--- config.mk ---
export PLATFORM = asap7
export DESIGN_NAME = fifo_wr_arbiter
export DESIGN_NICKNAME = d
export VERILOG_FILES = /design/src/rtl/fifo_wr_arbiter.sv
export SDC_FILE = /design/constraint.sdc
export NUM_CORES = 1
export LEC_CHECK = 0
export CORE_MARGIN = 1.5
export CORE_UTILIZATION = 58
export CORNER = WC
export CTS_BUF_LIST = BUFx8_ASAP7_75t_R
export CTS_CLUSTER_SIZE = 12
export DETAILED_ROUTE_END_ITERATION = 8
export DONT_BUFFER_PORTS = 1
export GPL_ROUTABILITY_DRIVEN = 0
export PLACE_DENSITY = 0.79
export RECOVER_POWER = 50
export SYNTH_ARGS = -nofsm -noshare
export SYNTH_HDL_FRONTEND = slang
export SYNTH_SLANG_ARGS = --single-unit
--- constraint.sdc ---
# times in ps, capacitances in fF
create_clock -name clk -period 320 [get_ports clk]
set_input_delay 16 -clock clk [delete_from_list [all_inputs] [get_ports clk]]
set_output_delay 16 -clock clk [all_outputs]
set_load 1 [all_outputs]
--- src/rtl/fifo_wr_arbiter.sv ---
// Round-robin arbiter sharing one synchronous FIFO write port between NumReq producers.
// The owner keeps the port for up to MaxBurst words, stalls on full, and releases early if it drops req.
module fifo_wr_arbiter #(
   parameter int unsigned Width    = 8,
   parameter int unsigned NumReq   = 4,
   parameter int unsigned MaxBurst = 4
) (
   input  logic                     clk,
   input  logic                     reset,
   input  logic [NumReq-1:0]        req,
   input  logic [NumReq*Width-1:0]  req_data,
   output logic [NumReq-1:0]        ack,
   output logic [NumReq-1:0]        grant,
   input  logic                     fifo_full,
   output logic                     fifo_wr_en,
   output logic [Width-1:0]         fifo_data_in,
   output logic                     busy
);

   localparam int unsigned PtrW = (NumReq > 1) ? $clog2(NumReq) : 1;
   localparam int unsigned CntW = $clog2(MaxBurst + 1);

   typedef enum logic {
      ST_IDLE  = 1'b0,
      ST_GRANT = 1'b1
   } state_t;

   state_t            r_state;
   logic [PtrW-1:0]   r_owner;
   logic [PtrW-1:0]   r_rr_ptr;
   logic [CntW-1:0]   r_burst_cnt;

   logic [Width-1:0]  w_words [NumReq];
   logic [NumReq-1:0] w_owner_oh;
   logic [PtrW-1:0]   w_pick;
   logic [PtrW-1:0]   w_owner_next;
   logic              w_found;
   logic              w_owner_req;
   logic              w_xfer;
   logic              w_last;
   logic              w_exit;

   always_comb begin
      for (int i = 0; i < int'(NumReq); i++) begin
         w_words[i] = req_data[i*Width +: Width];
      end
   end

   // First pending requester scanning upward from r_rr_ptr, wrapping modulo NumReq.
   always_comb begin : b_pick
      int unsigned idx;
      idx     = 0;
      w_found = 1'b0;
      w_pick  = '0;
      for (int unsigned k = 0; k < NumReq; k++) begin
         idx = (32'(r_rr_ptr) + k) % NumReq;
         if (!w_found && req[PtrW'(idx)]) begin
            w_found = 1'b1;
            w_pick  = PtrW'(idx);
         end
      end
   end

   always_comb begin
      w_owner_oh   = NumReq'(1) << r_owner;
      w_owner_req  = req[r_owner];
      w_xfer       = (r_state == ST_GRANT) && w_owner_req && !fifo_full;
      w_last       = (r_burst_cnt == CntW'(MaxBurst - 1));
      w_exit       = !w_owner_req || (w_xfer && w_last);
      w_owner_next = (r_owner == PtrW'(NumReq - 1)) ? '0 : r_owner + PtrW'(1);
   end

   // The transfer is decided in the same cycle the FIFO sees full, so a write is never dropped.
   always_comb begin
      busy         = (r_state == ST_GRANT);
      grant        = busy ? w_owner_oh : '0;
      ack          = w_xfer ? w_owner_oh : '0;
      fifo_wr_en   = w_xfer;
      fifo_data_in = busy ? w_words[r_owner] : '0;
   end

   always_ff @(posedge clk) begin
      if (reset) begin
         r_state     <= ST_IDLE;
         r_owner     <= '0;
         r_rr_ptr    <= '0;
         r_burst_cnt <= '0;
      end else begin
         case (r_state)
            ST_IDLE: begin
               if (w_found) begin
                  r_owner     <= w_pick;
                  r_burst_cnt <= '0;
                  r_state     <= ST_GRANT;
               end
            end
            ST_GRANT: begin
               if (w_xfer) begin
                  r_burst_cnt <= r_burst_cnt + CntW'(1);
               end
               if (w_exit) begin
                  r_state  <= ST_IDLE;
                  r_rr_ptr <= w_owner_next;
               end
            end
            default: r_state <= ST_IDLE;
         endcase
      end
   end

endmodule
# After elaboration in Yosys (flattened, before gate mapping)
# Index checks and enable logic that the tools add are counted.
totals:
  output_inout_bits: 18
  input_bits: 39
  memories: 0
  wordCells: 68
  ram_bits: 0
  reg_bits: 8
  mem_bits_ro: 0
  latch_bits: 0
classes:
  eq_ne: 4
  n_shift: 1
  order_cmp: 6
  bitwise: 2
  multipliers: 0
  div_mod_pow: 0
  add_sub_neg: 5
  mux: 31
  reduce_logical: 15
ops:
  columns: ["operator", "n"]
  rows:
  - ["$mux 8", 3]
  - ["$bmux 8 s2", 1]
  - ["$lt 2x3->1 const B", 5]
  - ["$mux 1", 11]
  - ["$bmux 1 s2", 5]
  - ["$mux 2", 5]
  - ["$mux 4", 2]
  - ["$logic_and 1x1->1", 6]
  - ["$mux 3", 2]
  - ["$pmux 3 s2", 1]
  - ["$reduce_and 2->1", 3]
  - ["$logic_not 1->1", 5]
  - ["$add 2x1->2 const B", 2]
  - ["$add 2x2->2 const B", 2]
  - ["$shl 1x2->4 const A", 1]
  - ["$add 3x1->3 const B", 1]
  - ["$eq 3x2->1 const B", 1]
  - ["$ge 3x3->1 const B", 1]
  - ["$not 2->3", 1]
  - ["$eq 2x2->1 const B", 1]
  - ["$ne 2x1->1 const B", 1]
  - ["$ne 2x2->1 const B", 1]
  - ["$pmux 1 s2", 1]
  - ["$logic_or 1x1->1", 1]
  - ["$not 1->1", 1]

# Logic depth before layout (Yosys ltp)
# Gate-level depths: netlist (run 1).
depth:
  ltp_word: 14
  depth_mapped: 7
  mapped_depth_nobuf: 6

# Worst setup path after synthesis (run 1)
# OpenSTA, ideal clock, no wires.
synth_timing:
  path_kind: "reg2out"
  from: "register r_owner[1]"
  to: "output port fifo_data_in[0]"
  required_ps: 304.0
  path_buffers: 3
  setup_slack_ps: -34.6
  stages_incl_launch_ff: 7
  t_arrival_ps: 338.6
  path_cell_list: "DFFHQNx1 BUFx2 BUFx2 AND2x2 AO21x1 OA211x2 BUFx2"
synth_between:
  elab_chain_len: 5
synth_lines:
  columns: ["element", "line_no", "rtl"]
  rows:
  - ["from (decl)", "29", "logic [PtrW-1:0] r_owner;"]
  - ["from (signal assigned)", "92", "r_owner <= w_pick;"]
  - ["$not 2->3 (not written as such)", "79", "fifo_data_in = busy ? w_words[r_owner] : '0;"]
  - ["$bmux 8 s2", "79", null]
  - ["$mux 8 (not written as such) (2 in series)", "79", null]
  - ["$mux 8", "79", null]
  - ["to (decl)", "16", "output logic [Width-1:0] fifo_data_in,"]
# No other way between the ends. The select of a mux whose other input is x is not followed.

# Worst setup path in the final report (run 1)
layout_timing:
  from: "register r_owner[1]"
  to: "output port fifo_data_in[6]"
# Same word-level chain as after synthesis.

==> summary.txt, run 1 <==
Timing
  • RSZ-0062 raised after global routing: true
  • Final Cycle Share: 120%
  • PnR worst setup slack: -63.8 ps
  • Final Skew: 1.45 ps
  • Final setup fails: 22
  • Worst slew pin tran: about 91 ps
  • Final Critical Period: between 300 and 400 ps
  • Final Hold Fails: 0
  • Pins over their slew limit: 0
  • Max Clk Rate: 2610 MHz
  • Hold Slack: between 3 and 4 ps
  • Rel. slew slack: slightly above 70%

Pwr
  • Comb power frac: roughly half
  • Peak VDD IR: about 3.5 mV
  • Power Internal: 0.0855 mW
  • Switching Fraction: 30.1%
  • Power Density: 6720 nW/um^2
  • Leakage: between 200 and 250 nW
  • Sequential share of power: 24.1%
  • Clock Power Share: 27.3%
  • Switching Power: 0.0368 mW

Yosys
  • Mapped Avg Cell Area: just over 0.1 um^2
  • Ys flop type: DFFHQNx1
  • Ys Warns: 1
  • Top cells by area, synth: DFFHQNx1 (15%), AND2x2 (11%), AO21x1 (10%), BUFx2 (9.8%), OA211x2 (8.9%)
  • FFs w/ async S/R, synth: 0%
  • Post-synth top area share: 14.9%
  • Mapped Area: 15.7 um^2
  • Yosys cell types: 29
  • Post-Synthesis Cells: 151
  • Mapped Nets: 190
  • Sequential cell area fraction in the yosys report: 14.9%
  • Synth Register Bits: 8
  • Leading area contributor after synthesis: DFFHQNx1

Detailed routing
  • Top Metal Used: M5
  • M4 WL: 51 um
  • ANT nets after route: 0
  • Initial DRC count: between 40 and 50
  • DR WL M3: between 150 and 200 um
  • Final WL: around 400 um
  • Post-DR wirelength/cell: 1.99 um
  • DR pass1 iterations: 3
  • M2 Wirelength: 122 um
  • DRC Markers: 0
  • Vias: between 1000 and 1500
  • Vias per cell: a little under 7

Setup path
  • Startpoint Class: flip-flop
  • FF-to-FF path depth: 7
  • Crit path kind: reg -> out
  • Crit-path cells: BUFx6f, BUFx2, AND2x2, AO21x1, OA211x2
  • CP max stage cell: DFFHQNx1
  • Worst path max stage delay: a little over 100 ps
  • Worst path depth: 5
  • Top delay family on crit path: flip-flops
  • CP max FO: 14
  • CP required: approximately 300 ps
  • Crit path capture type: output port
  • WP data arrival: approximately 370 ps
  • Buf/Inv on CP: 2

Placed design
  • Setup WS pre-CTS: -12.9 ps
  • Detailed placer's ending HPWL: 324 um
  • Port Buffers: 0

Clock network
  • H-tree depth reported by CTS: 1
  • Total CTS buffers: 3
  • Clock buffer depth: 2
  • TritonCTS clock tree: done
  • Clock slew at reported path FFs: 15 ps
  • CTS root buf: BUFx8
  • Clock sinks: 8
  • Clock latency on the worst-skew pair: 59 ps

Floorplan
  • Core Area: approximately 25 um^2
  • DIE AREA: 67.2 um^2
  • I/O pins: 57
  • Initial Utilization: between 60% and 70%
  • Chip Width: 8.20 um
  • # rows: 18
  • DIE HEIGHT: 8.20 um

Layout
  • Share of cells above drive strength 1: 51.2%
  • Antenna cells: 0
  • Fin nets: 203
  • Area Growth Syn to Fin: 16.5%

Min path
  • WHS Path Cells: 2
  • HP Class: in -> reg

Flow run
  • Max-Cap Viols: 0

Global route
  • Vias in the first global route: 1340
  • Largest net degree at the start of global routing: 15
  • Total gr overflow: 0
  • First-pass GRT wire length: about 630 um
  • Total global-route track usage: under 10%

Outcome
  • Status: finished with violations
  • Failing checks: negative setup slack
worst paths after layout:
kind	startpoint	end	slack [ps]
hold / removal	reset	busy	3
setup reg to reg	r_owner[1]	r_burst_cnt[1]	-44
setup / recovery	r_owner[1]	fifo_data_in[6]	-64
hold reg to reg	r_burst_cnt[1]	r_burst_cnt[1]	116
state kept, by name, indices dropped and copies added, names as in the netlist:
name and count:
r_owner 2, r_burst_cnt 3, busy 1, r_rr_ptr 2
layer usage:
layer	up-vias	track usage, %
M7	-	0
M6	0	0
M5	0	4.18
M4	39	3.63
M3	103	14.3
M2	680	13.1
M1	534	-
worst register-to-register path, stage delays in order, from the launching register on:
cell and delay [ps]:
DFFHQNx1 102, AND2x2 49, AO211x2 40, NAND3x1 33
INVx2 21, BUFx6f 29, OR3x1 45, AOI221x1 23
area by class of cell:
cell class / instances / area (um^2)
multi-input cells: 106 / 10.8
well taps: 36 / 1.05
fillers: 146 / 6.69
inverters: 13 / 0.598
clock buffers: 3 / 0.525
flip-flops and latches: 8 / 2.33
repair buffers: 32 / 2.90
power groups by stage:
stage / clock network, mW / logic [mW] / registers, mW
2_1_floorplan: 0 / 0.0517 / 0.0293
3_3_place_gp: 0 / 0.0509 / 0.0301
3_5_place_dp: 0 / 0.0521 / 0.0301
4_1_cts: 0.0338 / 0.0589 / 0.0296
5_1_grt: 0.0350 / 0.0622 / 0.0299
6_report: 0.0335 / 0.0595 / 0.0296
through the flow:
stage / instance area (um^2) / std cells / util [%] / setup TNS [ps] / total power [mW]
after CTS: 18.1 / 197 / 72.6 / -994 / 0.122
after detailed placement: 16.3 / 183 / 65.4 / -110 / 0.0822
after global placement: 16.3 / 183 / 65.4 / -7.53 / 0.0810
final: 18.2 / 198 / 73.2 / -1050 / 0.123
after global routing: 18.2 / 198 / 73.2 / -1273 / 0.127
after floorplan: 15.7 / 151 / - / -387 / 0.0810
Yosys cell counts (4+ instances only):
| cell | count |
|---|---|
| AO21x1 | 18 |
| OR3x1 | 8 |
| NAND2x1 | 6 |
| INVx1 | 12 |
| OA211x2 | 12 |
| DFFHQNx1 | 8 |
| NOR2x1 | 4 |
| AND2x2 | 19 |
| BUFx2 | 21 |
| AND3x1 | 9 |
| AOI21x1 | 4 |
| OR2x2 | 9 |
cell families after synthesis:
family | count (synthesis) | synth area share, %
flops | 8 | 14.9
compound gates | 45 | 33.5
buf+inv | 37 | 15.9
simple gates | 61 | 35.7
cells in the final DEF (no fill, tap or decap), drive strengths merged:
cell / synthesis / routed
BUF: 24 / 35
AND2: 19 / 19
AO21: 18 / 18
INV: 13 / 13
OA211: 12 / 12
AND3: 9 / 9
OR2: 9 / 9
OR3: 8 / 8
DFFHQN: 8 / 8
NAND2: 6 / 6
NOR2: 4 / 4
AOI21: 4 / 4
AO211: 2 / 2
NAND3: 2 / 2
OAI21: 2 / 2
OR4: 2 / 2
AO31: 1 / 1
AND4: 1 / 1
AND5: 1 / 1
AOI211: 1 / 1
OA21: 1 / 1
AOI221: 1 / 1
AO22: 1 / 1
AO32: 1 / 1
AO221: 1 / 1
repair_timing:
item                                    CTS  global route
gates cloned                              1             0
setup buffers                             8             1
endpoints found under the setup margin   20            22
pin swaps                                11             4
endpoints found under the hold margin     5             0
hold buffers                              2             0
gates resized for setup                  17             2
Note: power is estimated with default switching activity, not from simulation.
==> run 2, diff against run 1 <==
--- a/config.mk
+++ b/config.mk
@@ -5,15 +5,13 @@
 export SDC_FILE = /design/constraint.sdc
 export NUM_CORES = 1
 export LEC_CHECK = 0
-export CORE_MARGIN = 1.5
-export CORE_UTILIZATION = 58
+export CORE_UTILIZATION = 30
 export CORNER = WC
 export CTS_BUF_LIST = BUFx8_ASAP7_75t_R
 export CTS_CLUSTER_SIZE = 12
 export DETAILED_ROUTE_END_ITERATION = 8
 export DONT_BUFFER_PORTS = 1
 export GPL_ROUTABILITY_DRIVEN = 0
-export PLACE_DENSITY = 0.79
 export RECOVER_POWER = 50
 export SYNTH_ARGS = -nofsm -noshare
 export SYNTH_HDL_FRONTEND = slang
==> run 2 against run 1 <==
Against the previous run:
- the run still ends with negative setup slack unresolved
- critical path depth stayed put
- register-to-register slack about the same
- sequential power is essentially flat
==> summary.txt, run 2 (synthesis results as in run 1) <==
Detailed routing
  • Post-DR wirelength/cell: 1.83 um (-8.5%)
  • Vias: 1383 (+2.0%)
  • DR pass1 iterations: 2 (-1)
  • DRC Markers: 0 (unchanged)
  • ANT nets after route: 0 (unchanged)
  • Initial DRC count: 25 (-42%)
  • Final WL: 389 um (-1.5%)
  • Vias per cell: 6.49 (-5.2%)

Setup path
  • CP max stage cell: DFFHQNx1
  • CP required: 304 ps (about the same)
  • CP max FO: 11 (-3)
  • Startpoint Class: flip-flop
  • FF-to-FF path depth: 7 (unchanged)
  • Top delay family on crit path: flip-flops
  • End of the worst register-to-register path: r_burst_cnt[1]
  • Worst path max stage delay: 105 ps (+3 ps)
  • Crit path kind: reg -> out
  • Crit-path cells: BUFx6f, AND2x2, AO21x1, OR2x2, OA211x2
  • Reg2Reg Setup Slack: -44 ps (about the same)
  • Worst r2r src: r_owner[1]
  • Crit path capture type: output port
  • WP data arrival: 368 ps (about the same)
  • Buf/Inv on CP: 1 (-1)

Floorplan
  • Initial Utilization: 31.1% (-32 points)
  • Chip Width: 9.22 um (+13%)
  • # rows: 26 (+8)
  • Core Area: 50.4 um^2 (+100%)
  • DIE AREA: 85.1 um^2 (+27%)
  • I/O pins: 57 (unchanged)
  • DIE HEIGHT: 9.22 um (+13%)

Clock network
  • Clock latency on the worst-skew pair: 59 ps (about the same)
  • Total CTS buffers: 3 (unchanged)
  • H-tree depth reported by CTS: 1 (unchanged)
  • CTS root buf: BUFx8
  • Clock sinks: 8 (unchanged)
  • Clock slew at reported path FFs: 15 ps (about the same)
  • Clock buffer depth: 2 (unchanged)
  • TritonCTS clock tree: done

Timing
  • Final Hold Fails: 0 (unchanged)
  • Pins over their slew limit: 0 (unchanged)
  • Final Skew: 0.963 ps (-0.487 ps)
  • Final Critical Period: 384 ps (-0.198 ps)
  • Worst slew pin tran: 91.1 ps (-0.372 ps)
  • Final Cycle Share: 120% (about the same)
  • RSZ-0062 raised after global routing: true
  • Rel. slew slack: 71.5% (+0.12 points)
  • Final setup fails: 22 (unchanged)
  • PnR worst setup slack: -63.6 ps (+0.198 ps)
  • Max Clk Rate: 2610 MHz (about the same)

Layout
  • Area Growth Syn to Fin: 18.8%
  • Fin area: 18.6 um^2 (+2.0%)
  • Reg with most FFs: r_burst_cnt
  • Fin nets: 202 (-0.49%)
  • Share of cells above drive strength 1: 51.6% (+0.32 points)
  • Finished Layout Cells: 213 (+7.6%)
  • Most frequent cells in the layout: AND2x2 (19), AO21x1 (18), BUFx2 (18)
  • Commonest non-fill, non-tap cell in the layout: AND2x2
  • Biggest registers after layout: r_burst_cnt: 3 flops, r_owner: 2 flops, r_rr_ptr: 2 flops
  • Antenna cells: 0 (unchanged)
  • Max reg flops: 3 (unchanged)

Pwr
  • Peak VDD IR: 2.02 mV (-42%)
  • Leakage: 227 nW (-2.6%)
  • Power Density: 6580 nW/um^2 (-2.0%)
  • Total power: 0.122 mW (about the same)

Global route
  • Total global-route track usage: 5.51% (-1.7 points)
  • Vias in the first global route: 1339 (-0.075%)
  • Largest net degree at the start of global routing: 16 (+1)
  • Total gr overflow: 0 (unchanged)
  • First-pass GRT wire length: 601 um (-3.8%)

Placed design
  • Detailed placer's ending HPWL: 304 um (-6.2%)
  • DP Area: 16.8 um^2 (+2.7%)
  • Cells after DPL: 199 (+8.7%)
  • Port Buffers: 0 (unchanged)

Min path
  • Hold Path Sink: busy
  • HP Class: in -> reg
  • WHS Path Cells: 2 (unchanged)
  • HP Start: reset

Flow run
  • Max-Cap Viols: 0 (unchanged)

Outcome
  • Status: finished with violations
  • Failing checks: negative setup slack
==> run 2: changes by cell type in the layout (fill, tap and decap cells not counted), sizes merged <==
cell and delta:
BUF -1
==> run 2: how the worst max path moves through the flow <==
stage	startpoint	to	slack, ps	cells past startpoint
4_1_cts	r_owner[1]	fifo_data_in[5]	-65	5
5_1_grt	r_owner[1]	fifo_data_in[5]	-74	5
3_5_place_dp	r_owner[1]	r_burst_cnt[0]	-23	7
2_1_floorplan	r_owner[1]	fifo_data_in[0]	-34	6
3_3_place_gp	r_owner[1]	r_burst_cnt[0]	-14	7
6_report	r_owner[1]	fifo_data_in[5]	-64	5
==> run 2: timing repair <==
item                                    CTS  global route
hold buffers                              2             0
pin swaps                                 8             3
gates cloned                              0             0
endpoints found under the setup margin   18            23
setup buffers                             9             1
hold endpoints to repair                  5             0
resized for setup                        16             3
==> run 2: metrics by stage <==
stage | setup TNS, ps | hold WS, ps | utilization, % | setup WS, ps
floorplan | -387 | 47.6 | - | -33.8
global placement | -140 | 8.69 | 33.2 | -14.4
detailed placement | -257 | 8.76 | 33.2 | -23.5
CTS | -1021 | 1.24 | 36.9 | -64.7
global route | -1238 | 0.859 | 36.9 | -73.6
finish | -1004 | 1.86 | 36.9 | -63.6
==> run 2: routing by layer <==
layer | wire (um) | vias up | global-route usage, % | part of all wire (%)
M1 | - | 532 | - | -
M2 | 132 | 707 | 11.3 | 34
M3 | 185 | 99 | 10.4 | 48
M4 | 36 | 43 | 1.71 | 9.3
M5 | 35 | 2 | 3.58 | 9.0
M6 | 0 | 0 | 0 | 0
M7 | 0 | - | 0 | 0
==> run 2: where the power goes <==
group | internal [mW] | switching, mW
combinational | 0.0336 | 0.0254
clock | 0.0248 | 0.00881
sequential | 0.0267 | 0.00294
total | 0.0851 | 0.0372
==> run 2: cell type report <==
cell class	instances	area, um^2
fill	257	31.8
tap	52	1.52
inverter	13	0.598
clock buffer	3	0.525
timing repair buffer	31	2.68
multi-input combinational	106	10.9
sequential	8	2.33
==> run 3, diff against run 2 <==
==> constraint.sdc (replaced) <==
# times in ps, capacitances in fF
create_clock -name clk -period 390 [get_ports clk]
set_input_delay 19.5 -clock clk [delete_from_list [all_inputs] [get_ports clk]]
set_output_delay 19.5 -clock clk [all_outputs]
set_load 1 [all_outputs]
==> run 3 against run 2 <==
Against the previous run:
- the run now ends clean
- via count fell by 5.9%
- largest cell class unchanged
- sequential share of layout area rose by 0.51 points
- largest power group unchanged
- die area did not move
- routed wire length fell by 3.1%
- sequential power fell by 16%
- first-iteration DRC count rose by 56%
==> summary.txt, run 3 (synthesis results as in run 1) <==
Min path
  • HP Class: in -> reg

Detailed routing
  • M4 WL: 39 um (+8.3%)
  • Final WL: 377 um (-3.1%)
  • Post-DR wirelength/cell: 1.85 um (+1.2%)
  • Vias: 1302 (-5.9%)
  • Initial DRC count: 39 (+56%)
  • DR WL M3: 171 um (-7.6%)
  • M2 Wirelength: 125 um (-5.3%)
  • DRC Markers: 0 (unchanged)
  • ANT nets after route: 0 (unchanged)
  • Vias per cell: 6.38 (-1.7%)
  • DR pass1 iterations: 2 (unchanged)

Placed design
  • Setup WS pre-CTS: 19.2 ps (+42.7 ps)
  • Port Buffers: 0 (unchanged)
  • DP Area: 15.9 um^2 (-4.9%)
  • Cells after DPL: 188 (-5.5%)
  • Detailed placer's ending HPWL: 303 um (-0.33%)

Timing
  • Final setup fails: 0 (-100%)
  • Pins over their slew limit: 0 (unchanged)
  • Final Cycle Share: ~99%
  • Rel. slew slack: 61.7% (-9.8 points)
  • RSZ-0062 raised after global routing: true
  • PnR worst setup slack: 4.58 ps (+68.2 ps)
  • Final Skew: 1.32 ps (+0.357 ps)
  • Worst slew pin tran: 122 ps (+31.3 ps)
  • Max Clk Rate: 2590 MHz
  • Final Critical Period: 385 ps
  • Final Hold Fails: 0 (unchanged)

Floorplan
  • DIE HEIGHT: 9.22 um (unchanged)
  • Chip Width: 9.22 um (unchanged)
  • Core Area: 50.4 um^2 (unchanged)
  • I/O pins: 57 (unchanged)
  • DIE AREA: 85.1 um^2 (unchanged)
  • # rows: 26 (unchanged)
  • Initial Utilization: 31.1% (unchanged)

Global route
  • Total gr overflow: 0 (unchanged)
  • First-pass GRT wire length: 608 um (+1.2%)
  • Total global-route track usage: 5.55% (+0.040 points)
  • Largest net degree at the start of global routing: 20 (+4)
  • Vias in the first global route: 1319 (-1.5%)

Layout
  • Antenna cells: 0 (unchanged)
  • Reg with most FFs: r_burst_cnt
  • Share of cells above drive strength 1: 48.7% (-2.9 points)
  • Biggest registers after layout: r_burst_cnt: 3 flops, r_owner: 2 flops, r_rr_ptr: 2 flops
  • Area Growth Syn to Fin: 14.2%
  • Number of fill cells: 273 (+6.2%)
  • Fin area: 17.9 um^2 (-3.9%)
  • Max reg flops: 3 (unchanged)
  • Most frequent cells in the layout: BUFx2 (19), AO21x1 (18), AND2x2 (16)
  • Commonest non-fill, non-tap cell in the layout: BUFx2
  • Fin nets: 193 (-4.5%)
  • Post-layout util: 35.5% (-1.4 points)
  • Finished Layout Cells: 204 (-4.2%)

Clock network
  • Clock sinks: 8 (unchanged)
  • TritonCTS clock tree: done
  • H-tree depth reported by CTS: 1 (unchanged)
  • Clock buffer depth: 2 (unchanged)
  • Total CTS buffers: 3 (unchanged)
  • Clock slew at reported path FFs: 15 ps (about the same)
  • CTS root buf: BUFx8
  • Clock latency on the worst-skew pair: 59 ps (about the same)

Setup path
  • FF-to-FF path depth: 7 (unchanged)
  • Crit path kind: reg -> out
  • Critical path launch point: r_owner[1]
  • Crit path capture: fifo_data_in[4]
  • Crit path capture type: output port
  • WP data arrival: 366 ps (-2 ps)
  • CP required: 371 ps (+67 ps)
  • CP max FO: 13 (+2)
  • Reg2Reg Setup Slack: 33 ps (+77 ps)
  • Startpoint Class: flip-flop
  • Worst r2r src: r_owner[1]
  • End of the worst register-to-register path: r_rr_ptr[1]

Pwr
  • Leakage: 204 nW (-9.9%)
  • Power Density: 5460 nW/um^2 (-17%)
  • Peak VDD IR: 1.43 mV (-29%)
  • Total power: 0.0977 mW (-20%)

Outcome
  • Status: finished clean

Flow run
  • Max-Cap Viols: 0 (unchanged)
-- run 3: layout make-up --
type / instances / area (um^2) / share of cell area (%)
sequential: 8 / 2.33 / 13.1
clock buffer: 3 / 0.525 / 2.94
tap: 52 / 1.52 / 8.48
inverter: 13 / 0.598 / 3.34
multi-input combinational: 106 / 11.1 / 62.3
timing repair buffer: 22 / 1.76 / 9.87
-- run 3: metrics by stage --
stage                     TNS, ps  hold slack, ps
after detailed placement        0            12.3
after CTS                  -0.869            5.33
after global placement          0            12.3
final                           0            6.24
after floorplan                 0            51.1
after global routing        -30.8            6.01
-- run 3: how the worst min path moves through the flow --
stage | from | end | cells after the start
final | reset | r_owner[0] | 2
after global placement | reset | r_burst_cnt[2] | 1
after detailed placement | reset | r_burst_cnt[2] | 1
after floorplan | reset | r_rr_ptr[1] | 2
after global routing | reset | r_owner[0] | 2
after CTS | reset | r_owner[0] | 2
-- run 3: worst max-delay path, cell delays in order, from the launching register on --
cell and delay, ps:
DFFHQNx1 103, BUFx6f 49, AND2x2 34, AO21x1 32
OR2x2 33, OA211x2 55
-- run 3: routing by layer --
metal  vias to the layer above  global-route usage, %
M2                         639                   10.3
M4                          41                   2.43
M1                         513                      -
M5                           2                   4.37
M3                         107                   10.3
M7                           -                      0
M6                           0                      0
-- run 3: timing repair --
item	in CTS	in global routing
hold buffers	3	0
pin swaps	4	2
setup buffers	5	6
hold endpoints to repair	5	0
gates resized for setup	8	3
cloned	0	0
endpoints found under the setup margin	14	8
-- run 3: where the power goes --
group / total [mW] / internal, mW / leakage (nW) / switching [mW]
Combinational: 0.0452 / 0.0253 / 173 / 0.0197
Sequential: 0.0250 / 0.0219 / 21.6 / 0.00309
Clock: 0.0274 / 0.0203 / 9.90 / 0.00708
